<file path="src/rtl/cu_pkg.sv">
// Shared control-unit definitions used by the sequencer and microstore.
// Holds next-state select codes, condition select codes and default states.
package cu_pkg;

    localparam int STATE_W     = 10;
    localparam int RESET_STATE = 0;
    localparam int FETCH_STATE = 1;

    typedef enum logic [2:0] {
        NS_DECODE  = 3'b000,
        NS_FETCH   = 3'b001,
        NS_JUMP    = 3'b010,
        NS_INC     = 3'b011,
        NS_CJUMP   = 3'b100,
        NS_WAIT    = 3'b101,
        NS_CDECODE = 3'b110,
        NS_RSVD    = 3'b111
    } ns_e;

    typedef enum logic [1:0] {
        CS_MOC  = 2'b00,
        CS_COND = 2'b01,
        CS_ZERO = 2'b10,
        CS_ONE  = 2'b11
    } cs_e;

endpackage

</file>
<file path="src/rtl/next_state_selector.sv">
// Combinational next-state mux of the microprogram sequencer.
// A watchdog timeout overrides the select code and forces the error state.
module next_state_selector #(
    parameter int STATE_W     = cu_pkg::STATE_W,
    parameter int FETCH_STATE = cu_pkg::FETCH_STATE,
    parameter int ERROR_STATE = 1023
) (
    input  logic               i_c,
    input  logic [STATE_W-1:0] i_state,
    input  logic [STATE_W-1:0] i_inc,
    input  logic [STATE_W-1:0] i_encoded,
    input  logic [STATE_W-1:0] i_cr_next,
    input  logic [2:0]         i_cr_ns,
    input  logic               i_timeout,
    output logic [STATE_W-1:0] o_next
);
    import cu_pkg::*;

    localparam logic [STATE_W-1:0] LP_FETCH = STATE_W'(FETCH_STATE);
    localparam logic [STATE_W-1:0] LP_ERROR = STATE_W'(ERROR_STATE);

    always_comb begin
        o_next = LP_FETCH;
        if (i_timeout) begin
            o_next = LP_ERROR;
        end else begin
            case (i_cr_ns)
                NS_DECODE:  o_next = i_encoded;
                NS_FETCH:   o_next = LP_FETCH;
                NS_JUMP:    o_next = i_cr_next;
                NS_INC:     o_next = i_inc;
                NS_CJUMP:   o_next = i_c ? i_cr_next : i_inc;
                NS_WAIT:    o_next = i_c ? i_inc : i_state;
                NS_CDECODE: o_next = i_c ? i_encoded : LP_FETCH;
                default:    o_next = LP_FETCH;
            endcase
        end
    end

endmodule

</file>
<file path="src/rtl/control_sequencer.sv">
// Microprogram sequencer: state register, condition mux, incrementer,
// memory-wait watchdog and sticky bus-error flag.
module control_sequencer #(
    parameter int STATE_W     = cu_pkg::STATE_W,
    parameter int RESET_STATE = cu_pkg::RESET_STATE,
    parameter int FETCH_STATE = cu_pkg::FETCH_STATE,
    parameter int ERROR_STATE = 1023,
    parameter int TIMEOUT     = 16,
    parameter int CNT_W       = 8
) (
    input  logic               clk,
    input  logic               reset_n,
    input  logic [STATE_W-1:0] encoded_state,
    input  logic [STATE_W-1:0] cr_next,
    input  logic [2:0]         cr_ns,
    input  logic [1:0]         cr_cs,
    input  logic               cr_inv,
    input  logic               moc,
    input  logic               cond,
    output logic [STATE_W-1:0] state,
    output logic               bus_error
);
    import cu_pkg::*;

    localparam logic             LP_WD_EN = (TIMEOUT != 0);
    localparam logic [CNT_W-1:0] LP_TMAX  =
        CNT_W'((TIMEOUT == 0) ? 0 : TIMEOUT - 1);

    logic [STATE_W-1:0] r_state;
    logic               r_bus_error;
    logic [CNT_W-1:0]   r_wcnt;

    logic               w_sel;
    logic               w_c;
    logic [STATE_W-1:0] w_inc;
    logic               w_waiting;
    logic               w_timeout;
    logic [STATE_W-1:0] w_next;

    always_comb begin
        w_sel = 1'b0;
        case (cr_cs)
            CS_MOC:  w_sel = moc;
            CS_COND: w_sel = cond;
            CS_ZERO: w_sel = 1'b0;
            CS_ONE:  w_sel = 1'b1;
            default: w_sel = 1'b0;
        endcase
    end

    assign w_c       = w_sel ^ cr_inv;
    assign w_inc     = r_state + STATE_W'(1);
    assign w_waiting = (cr_ns == NS_WAIT) && !w_c;
    // A condition arriving on the last allowed cycle still wins
    assign w_timeout = LP_WD_EN && w_waiting && (r_wcnt == LP_TMAX);

    next_state_selector #(
        .STATE_W     (STATE_W),
        .FETCH_STATE (FETCH_STATE),
        .ERROR_STATE (ERROR_STATE)
    ) u_sel (
        .i_c       (w_c),
        .i_state   (r_state),
        .i_inc     (w_inc),
        .i_encoded (encoded_state),
        .i_cr_next (cr_next),
        .i_cr_ns   (cr_ns),
        .i_timeout (w_timeout),
        .o_next    (w_next)
    );

    always_ff @(posedge clk) begin
        if (!reset_n) begin
            r_state     <= STATE_W'(RESET_STATE);
            r_bus_error <= 1'b0;
            r_wcnt      <= '0;
        end else begin
            r_state <= w_next;
            if (w_timeout) begin
                r_bus_error <= 1'b1;
                r_wcnt      <= '0;
            end else if (w_waiting) begin
                r_wcnt <= r_wcnt + CNT_W'(1);
            end else begin
                r_wcnt <= '0;
            end
        end
    end

    assign state     = r_state;
    assign bus_error = r_bus_error;

endmodule

</file>
<file path="config.mk">
export PLATFORM = ihp-sg13g2
export DESIGN_NAME = control_sequencer
export DESIGN_NICKNAME = d
export VERILOG_FILES = /design/src/rtl/cu_pkg.sv /design/src/rtl/next_state_selector.sv /design/src/rtl/control_sequencer.sv
export SDC_FILE = /design/constraint.sdc
export NUM_CORES = 1
export LEC_CHECK = 0
export ABC_AREA = 1
export BUFFER_PORTS_ARGS = -buffer_cell sg13g2_buf_2
export CORE_MARGIN = 17
export CORE_UTILIZATION = 53
export DETAILED_ROUTE_END_ITERATION = 16
export GPL_TIMING_DRIVEN = 1
export PLACE_DENSITY_LB_ADDON = 0.12
export SYNTH_ARGS = -nofsm -noshare
export SYNTH_HDL_FRONTEND = slang
export SYNTH_SLANG_ARGS = --single-unit
</file>
<file path="constraint.sdc">
create_clock -name clk -period 1.3 [get_ports clk]
set_clock_uncertainty 0.1 [all_clocks]
set_input_delay 0.065 -clock clk [delete_from_list [all_inputs] [get_ports clk]]
set_output_delay 0.065 -clock clk [all_outputs]
set_load 0.01 [all_outputs]
</file>
==> flow_metrics.env, run 1 <==
export IMPL_cts_root_buffer="buf_2"
export IMPL_dr_total_vias=1453
export IMPL_synth_cells=176
export IMPL_required_ns=1.27
export IMPL_grt_max_degree=9
export IMPL_slew_viol_final=0
export IMPL_crit_family="simple AND/OR/NAND/NOR gates"
export IMPL_r2r_start="state[1]"
export IMPL_critPathBufInv=1
export IMPL_place_hpwl_um=4043
export IMPL_hold_path_cell_count=4
export IMPL_end_kind="register"
export IMPL_rows=16
export IMPL_drc=0
export IMPL_cp_common_cell="nand3_1"
export IMPL_period_share_pct=98.15
export IMPL_drive_above_1_share_pct=26.05
export IMPL_ios=41
export IMPL_fanout_violations=0
export IMPL_clk_pin_slew_ns=0.06
export IMPL_worst_setup_path_type="register to register"
export IMPL_synth_cell_types=22
export IMPL_whs_ns=0.02525
export IMPL_viasPerCell=5.567
export IMPL_clock_path_buffers=2
export IMPL_cap_violations=0
export IMPL_tightest_slew_ns=0.2049
export IMPL_ys_ff_latch=19
export IMPL_drt_wirelength_per_cell_um=20.49
export IMPL_cts_inserted_buffers=5
export IMPL_relSlewSlack_pct=91.83
export IMPL_power_density_mw_per_mm2=405.3
export IMPL_synth_area_leader_cell="dfrbpq_1"
export IMPL_r2r_slack_ns=0.02
export IMPL_crit_slowest_cell="nor3_2"
export IMPL_yosysSeqAreaShare_pct=40.46
export IMPL_fp_dieW_um=99.89
export IMPL_syn_avg_cell_area_sq_um=13.07
export IMPL_top_layer="Metal5"
export IMPL_nets=292
export IMPL_p_leak_nw=74.34
export IMPL_slowest_delay_ns=0.21
export IMPL_synth_area_sq_mm=0.002301
export IMPL_drtIter0Drc=161
export IMPL_finalCriticalPeriod_ns=1.276
export IMPL_rsz0062_at_grt="yes"
export IMPL_track_usage_pct=7.433
export IMPL_worstPathCellList="nand2_2, nor3_2, nand3_1, nor3_2, buf_1, nand3_1, nand3_1, a21oi_1"
export IMPL_grt_pass1_vias=1320
export IMPL_setup_tns_ns=0
export IMPL_vdd_drop_max_mv=2.969
export IMPL_hp_class="primary input to register"
export IMPL_initial_core_util_pct=58.27
export IMPL_holdCritStartpoint="cr_next[6]"
export IMPL_port_buffers=40
export IMPL_cts_tree="done"
export IMPL_chipHeight_um=99.89
export IMPL_dr_pass1_iters=4
export IMPL_n_tap_cell=0
export IMPL_postRouteAntennaNets=0
export IMPL_syn_to_final_growth_pct=32.18
export IMPL_clock_latency_ns=0.19
export IMPL_hold_end="state[6]"
export IMPL_metal3_length_um=2209
export IMPL_status="complete, no violations"
export IMPL_diodes=0
export IMPL_cp_arrival_ns=1.25
export IMPL_grt_pass1_wl_um=8020
export IMPL_clkSinkCount=19
export IMPL_wl_metal4_um=303
export IMPL_fmax_ghz=0.7838
export IMPL_synth_top_area_share_pct=40.46
export IMPL_finalHoldViolCount=0
export IMPL_wl_metal2_um=2826
export IMPL_overflow=0
export IMPL_coreArea_sq_mm=0.003948
export IMPL_finalWirelength_um=5348
export IMPL_worst_r2r_cell_count=8
export IMPL_startpoint_type="register"
export IMPL_synthTopCellsByArea="dfrbpq_1 (40%), a21oi_1 (7.9%), nand2_1 (7.3%)"
export IMPL_setup_viol=0
export IMPL_dieArea_sq_mm=0.009977
export IMPL_cp_max_fo=4
export IMPL_yosysWarnings=1
export IMPL_antenna_found_initial=0
export IMPL_reg2reg_to="state[9]"
export IMPL_cp_num_cells=8
export IMPL_htree_num_levels=2
export IMPL_gp_congestion=0.5088
routing by layer:
metal   vias up  GRT usage (%)
Metal1      743              -
Metal2      644          19.98
Metal3       64          10.79
Metal4        2         0.1502
Metal5        -              0
sequential cells by signal, indices dropped and copies added (netlist names):
| signal | flops |
|---|---|
| r_wcnt | 8 |
| bus_error | 1 |
| state | 10 |
area by class of cell:
cell class	instances	area (sq um)
tie	19	137.9
clock buffer	5	45.36
timing repair buffer	61	540.7
fill	177	907.2
inverter	22	127.0
clock inverter	1	5.443
sequential	19	934.4
multi-input combinational	134	1250
worst max path at each step:
stage                     startpoint        to  slack (ns)
after floorplan             state[0]  state[9]        0.08
after global placement     r_wcnt[0]  state[2]        0.07
after detailed placement   r_wcnt[0]  state[4]       -0.01
after CTS                  r_wcnt[0]  state[4]        0.04
after global routing        state[1]  state[9]       -0.07
final                       state[1]  state[9]        0.02
logic make-up after synthesis:
group	after synthesis	synth area share (%)
xor gates and xnor gates	5	3.155
DFF	19	40.46
other	1	0.3155
buffers and inverters	22	5.363
and+or+nand+nor	99	38.09
AOI/OAI and AO/OA	30	12.62
stage by stage:
step	power, mW	std cells	util [%]	instance area (sq um)	setup slack (ns)
floorplan	0.9406	194	-	2431	0.07961
global placement	1.018	244	73.02	2883	0.07352
detailed placement	1.025	244	73.02	2883	-0.01168
CTS	1.226	252	75.00	2961	0.04263
global route	1.282	261	77.02	3041	-0.06993
finish	1.232	261	77.02	3041	0.02409
repair_timing:
item / 4_1_cts / 5_1_grt
gates resized for setup: 1 / 6
setup endpoints to repair: 2 / 9
pin swaps: 2 / 8
setup buffers: 1 / 9
endpoints found under the hold margin: 3 / 0
hold buffers: 1 / 0
worst min-delay path, stage by stage:
cell and delay [ns]:
buf_2 0.06, nand2_1 0.03, and2_1 0.08, a21oi_1 0.06
power breakdown:
group          total [mW]  internal, mW  switching, mW
clock network       0.206        0.0789          0.127
logic               0.196        0.0898          0.106
registers           0.830         0.817         0.0131
cell usage after synthesis, drive strengths merged:
cell type / number
nor4: 1
dfrbpq: 19
a21o: 5
tiehi: 1
a21oi: 20
nand3: 16
nor2b: 8
nand3b: 1
nor3: 14
nor2: 19
xnor2: 3
inv: 22
and2: 5
o21ai: 5
nand2: 28
nand2b: 7
xor2: 2
layout by cell type, fill, tap and decap left out:
cell type      netlist  routed
inv_2                2       4
buf_2                0      46
o21ai_1              5       5
and2_1               5       5
nand2_1             23      22
xnor2_1              3       3
nand3_1             16      16
nor3_2               2       2
nor2b_1              8       7
nor2_2               1       2
nor4_2               1       1
inv_1               20      19
buf_1                0      17
nand2_2              5       6
nand2b_2             2       2
nor2b_2              0       1
nand3b_1             1       1
nor2_1              18      17
a21oi_1             20      20
dfrbpq_2             0       2
nor3_1              12      12
dfrbpq_1            19      17
xor2_1               2       2
dlygate4sd3_1        0       1
buf_4                0       2
a21o_1               5       5
nand2b_1             5       5
tiehi                1      19
Power figures use the tool's default switching activity.
==> inputs of run 2 (changes only) <==
--- a/config.mk
+++ b/config.mk
@@ -12,6 +12,7 @@
 export DETAILED_ROUTE_END_ITERATION = 16
 export GPL_TIMING_DRIVEN = 1
 export PLACE_DENSITY_LB_ADDON = 0.12
+export SKIP_CTS_REPAIR_TIMING = 1
 export SYNTH_ARGS = -nofsm -noshare
 export SYNTH_HDL_FRONTEND = slang
 export SYNTH_SLANG_ARGS = --single-unit
==> constraint.sdc (replaced) <==
create_clock -name clk -period 1.3 [get_ports clk]
set_clock_uncertainty 0.1 [all_clocks]
set_input_delay 0.195 -clock clk [delete_from_list [all_inputs] [get_ports clk]]
set_output_delay 0.195 -clock clk [all_outputs]
set_load 0.01 [all_outputs]
==> run 2 against run 1 <==
Non-clock buffer count down 5. Sequential power is essentially flat. Via count down 6.3%. Utilization fell by 1.1 points. Flip-flop and latch count unchanged. Combinational power is 3% lower. Cell count fell by 1.9%. Critical endpoint unchanged. Largest power group unchanged. Highest routed layer is now Metal4.
==> flow_metrics.env, run 2 (synthesis gave the netlist of run 1 again) <==
export IMPL_chipHeight_um=99.89
export IMPL_utilization_pct=75.92
export IMPL_period_share_pct=95.72
export IMPL_postRouteAntennaNets=0
export IMPL_clk_pin_slew_ns=0.05
export IMPL_rows=16
export IMPL_n_tap_cell=0
export IMPL_finalHoldViolCount=0
export IMPL_slew_viol_final=0
export IMPL_diodes=0
export IMPL_clkSinkCount=19
export IMPL_nets=287
export IMPL_coreArea_sq_mm=0.003948
export IMPL_r2r_slack_ns=0.06
export IMPL_end_kind="register"
export IMPL_tightest_slew_ns=0.1965
export IMPL_vdd_drop_max_mv=3.549
export IMPL_grt_pass1_vias=1365
export IMPL_cp_arrival_ns=1.21
export IMPL_largest_reg_flops=10
export IMPL_regArea_sq_um=934.4
export IMPL_drt_wirelength_per_cell_um=19.40
export IMPL_finalCriticalPeriod_ns=1.244
export IMPL_syn_to_final_growth_pct=30.28
export IMPL_fanout_violations=0
export IMPL_r2r_start="state[2]"
export IMPL_antenna_found_initial=0
export IMPL_layout_commonest_cell="buf_2"
export IMPL_clock_path_buffers=2
export IMPL_hold_path_cell_count=3
export IMPL_dr_total_vias=1362
export IMPL_cap_violations=0
export IMPL_multi_input_area_sq_mm=0.001256
export IMPL_setup_viol=0
export IMPL_critPathBufInv=1
export IMPL_hp_class="primary input to register"
export IMPL_stdcell_count=256
export IMPL_status="complete, no violations"
export IMPL_ios=41
export IMPL_finalWirelength_um=4967
export IMPL_worstPathCellList="inv_1, nor3_2, nand3_1, nor3_2, nand2_2, nand2_1, nand3_1, a21oi_1"
export IMPL_drive_above_1_share_pct=26.17
export IMPL_power_density_mw_per_mm2=406.3
export IMPL_htree_num_levels=2
export IMPL_grt_max_degree=9
export IMPL_fp_dieW_um=99.89
export IMPL_cts_tree="done"
export IMPL_required_ns=1.27
export IMPL_port_buffers=40
export IMPL_overflow=0
export IMPL_viasPerCell=5.320
export IMPL_relSlewSlack_pct=92.16
export IMPL_startpoint_type="register"
export IMPL_crit_family="simple AND/OR/NAND/NOR gates"
export IMPL_drtIter0Drc=90
export IMPL_worst_r2r_cell_count=8
export IMPL_reg2reg_to="state[9]"
export IMPL_p_leak_nw=74.72
export IMPL_clock_latency_ns=0.19
export IMPL_cts_root_buffer="buf_2"
export IMPL_place_hpwl_um=4101
export IMPL_slowest_delay_ns=0.21
export IMPL_drc=0
export IMPL_cp_max_fo=4
export IMPL_final_cell_mix="buf_2 (46), nand2_1 (21), inv_1 (21)"
export IMPL_num_fill_cells=188
export IMPL_fmax_ghz=0.8036
export IMPL_hold_end="state[1]"
export IMPL_crit_slowest_cell="dfrbpq_2"
export IMPL_dr_pass1_iters=4
export IMPL_worst_setup_path_type="register to register"
export IMPL_track_usage_pct=7.358
export IMPL_holdCritStartpoint="reset_n"
export IMPL_dieArea_sq_mm=0.009977
export IMPL_grt_pass1_wl_um=7884
export IMPL_initial_core_util_pct=58.27
export IMPL_cts_inserted_buffers=5
export IMPL_dp_cells=245
export IMPL_gp_congestion=0.5078
[run 2: cell types whose count changed in the layout (fill, tap and decap cells not counted), sizes merged]
cell         change
dlygate4sd3      -1
buf              -4
[run 2: worst max path at each step]
stage / from / end / slack [ns] / cells past startpoint
final: state[2] / state[9] / 0.06 / 8
after global routing: state[2] / state[8] / -0.02 / 7
after detailed placement: cr_cs[1] / state[6] / -0.01 / 10
after global placement: cr_cs[1] / state[6] / 0.07 / 12
after CTS: r_wcnt[0] / r_wcnt[7] / 0.03 / 9
after floorplan: state[0] / state[9] / 0.08 / 8
[run 2: worst reg2reg max path, stage delays in order, from the launching register on]
cell and delay [ns]:
dfrbpq_2 0.21, inv_1 0.07, nor3_2 0.12, nand3_1 0.14, nor3_2 0.21, nand2_2 0.09, nand2_1 0.04, nand3_1 0.07
a21oi_1 0.08
[run 2: metrics by stage]
step | hold WS, ns | cell area, sq um | setup TNS (ns) | worst slack [ns] | power (mW)
after floorplan | 0.1452 | 2431 | 0 | 0.07961 | 0.9406
final | 0.08903 | 2997 | 0 | 0.05558 | 1.218
after global routing | 0.07284 | 2997 | -0.03116 | -0.01559 | 1.268
after global placement | 0.1596 | 2890 | 0 | 0.07340 | 1.016
after CTS | 0.08400 | 2941 | 0 | 0.03111 | 1.218
after detailed placement | 0.1596 | 2890 | -0.01476 | -0.01137 | 1.023
[run 2: report_power, final]
group | switching, mW | total [mW] | internal (mW)
combinational | 0.103 | 0.190 | 0.0868
sequential | 0.0116 | 0.829 | 0.817
clock | 0.121 | 0.199 | 0.0787
total | 0.235 | 1.22 | 0.983
[run 2: per-layer routing]
layer   GRT usage (%)  wire, um  vias to the layer above
Metal4              0       288                        0
Metal3          10.64      2062                       50
Metal2          19.98      2616                      580
Metal1              -         -                      732
Metal5              0         0                        -
[run 2: layout make-up]
type | count | share of cell area, %
timing repair buffer | 56 | 16.53
sequential | 19 | 31.17
inverter | 22 | 4.116
tie | 19 | 4.600
clock inverter | 1 | 0.1816
multi-input combinational | 134 | 41.89
clock buffer | 5 | 1.513
==> inputs of run 3 (changes only) <==
--- a/config.mk
+++ b/config.mk
@@ -9,9 +9,10 @@
 export BUFFER_PORTS_ARGS = -buffer_cell sg13g2_buf_2
 export CORE_MARGIN = 17
 export CORE_UTILIZATION = 53
+export CTS_CLUSTER_SIZE = 8
 export DETAILED_ROUTE_END_ITERATION = 16
 export GPL_TIMING_DRIVEN = 1
-export PLACE_DENSITY_LB_ADDON = 0.12
+export PLACE_DENSITY_LB_ADDON = 0.05
 export SKIP_CTS_REPAIR_TIMING = 1
 export SYNTH_ARGS = -nofsm -noshare
 export SYNTH_HDL_FRONTEND = slang
==> run 3 against run 2 <==
Wire length up 0.18%. Cell count unchanged. Clock-buffer cell count unchanged. Fmax up 0.40%. Die area unchanged. Via count down 2.2%. Non-clock buffer count unchanged. Register-to-register slack about the same. Critical path type unchanged. Critical endpoint unchanged.
==> flow_metrics.env, run 3 (synthesis gave the netlist of run 1 again) <==
export IMPL_place_hpwl_um=4096
export IMPL_overflow=0
export IMPL_status="complete, no violations"
export IMPL_cts_inserted_buffers=5
export IMPL_cts_root_buffer="buf_2"
export IMPL_tightest_slew_ns=0.1812
export IMPL_viasPerCell=5.203
export IMPL_startpoint_type="register"
export IMPL_grt_pass1_wl_um=7977
export IMPL_critPathBufInv=1
export IMPL_track_usage_pct=7.390
export IMPL_syn_to_final_growth_pct=30.36
export IMPL_dr_total_vias=1332
export IMPL_grt_use_metal4_pct=0.1502
export IMPL_drive_above_1_share_pct=26.95
export IMPL_clk_pin_slew_ns=0.06
export IMPL_period_share_pct=95.34
export IMPL_diodes=0
export IMPL_cp_max_fo=4
export IMPL_metal3_usage_pct=11.13
export IMPL_finalWirelength_um=4976
export IMPL_ios=41
export IMPL_drtIter0Drc=72
export IMPL_gp_congestion=0.5273
export IMPL_worst_setup_path_type="register to register"
export IMPL_n_tap_cell=0
export IMPL_fmax_ghz=0.8068
export IMPL_setup_viol=0
export IMPL_cp_arrival_ns=1.21
export IMPL_crit_slowest_cell="dfrbpq_1"
export IMPL_power_density_mw_per_mm2=407.1
export IMPL_worstPathCellList="inv_1, nor3_2, nand3_1, nor3_2, nand2_2, nand2_1, nand3_1, a21oi_1"
export IMPL_rows=16
export IMPL_whs_ns=0.08650
export IMPL_final_cell_mix="buf_2 (46), nand2_1 (21), inv_1 (20), a21oi_1 (20), tiehi (19)"
export IMPL_utilization_pct=75.97
export IMPL_fanout_violations=0
export IMPL_pre_cts_ws_ns=-0.01098
export IMPL_nets=287
export IMPL_fin_ws_ns=0.06057
export IMPL_clkSinkCount=19
export IMPL_antenna_found_initial=0
export IMPL_top_usage_layer="Metal2"
export IMPL_end_kind="register"
export IMPL_postRouteAntennaNets=0
export IMPL_largest_reg_flops=10
export IMPL_finalCriticalPeriod_ns=1.239
export IMPL_layout_commonest_cell="buf_2"
export IMPL_p_leak_nw=70.04
export IMPL_drc=0
export IMPL_clock_latency_ns=0.19
export IMPL_coreArea_sq_mm=0.003948
export IMPL_slowest_delay_ns=0.20
export IMPL_grt_pass1_vias=1344
export IMPL_drt_wirelength_per_cell_um=19.44
export IMPL_dr_pass1_iters=4
export IMPL_required_ns=1.27
export IMPL_crit_family="simple AND/OR/NAND/NOR gates"
export IMPL_htree_num_levels=2
export IMPL_chipHeight_um=99.89
export IMPL_port_buffers=40
export IMPL_slew_viol_final=0
export IMPL_cap_violations=0
export IMPL_fp_dieW_um=99.89
export IMPL_cts_tree="done"
export IMPL_hp_class="primary input to register"
export IMPL_num_fill_cells=210
export IMPL_initial_core_util_pct=58.27
export IMPL_finalHoldViolCount=0
export IMPL_grt_max_degree=9
export IMPL_vdd_drop_max_mv=2.079
export IMPL_metal2_usage_pct=19.33
export IMPL_dieArea_sq_mm=0.009977
export IMPL_clock_path_buffers=2
export IMPL_relSlewSlack_pct=92.77
[run 3: final timing paths]
| path | from | to | slack (ns) | cells past startpoint |
|---|---|---|---|---|
| setup / recovery | state[3] | state[9] | 0.06 | 8 |
| hold / removal | reset_n | state[8] | 0.09 | 3 |
| setup reg to reg | state[3] | state[9] | 0.06 | 8 |
| hold reg to reg | bus_error | bus_error | 0.19 | 2 |
[run 3: tightest hold or removal path: stages]
cell,delay (ns)
buf_2,0.08
nand2_1,0.04
a21oi_1,0.03
[run 3: area by class of cell]
cell class / instances / area (sq um) / area share [%]
sequential: 19 / 936.2 / 31.22
timing repair buffer: 56 / 495.3 / 16.52
clock inverter: 1 / 5.443 / 0.1815
clock buffer: 5 / 45.36 / 1.512
tie: 19 / 137.9 / 4.598
multi-input combinational: 134 / 1254 / 41.80
inverter: 22 / 125.2 / 4.174
[run 3: power breakdown]
part / switching, mW / internal [mW]
clock: 0.123 / 0.0788
sequential: 0.0110 / 0.818
combinational: 0.103 / 0.0865
[run 3: per-layer routing]
metal   part of all wire, %  wire (um)
Metal4                  4.2        208
Metal5                    0          0
Metal3                   42       2082
Metal2                   54       2685
[run 3: metrics by stage]
step,TNS (ns),power (mW),instance area [sq um],instances
3_3_place_gp,0,1.016,2890,245
3_5_place_dp,-0.03092,1.023,2890,245
5_1_grt,-0.03803,1.270,2999,256
6_report,0,1.221,2999,256
4_1_cts,0,1.216,2941,251
2_1_floorplan,0,0.9406,2431,194
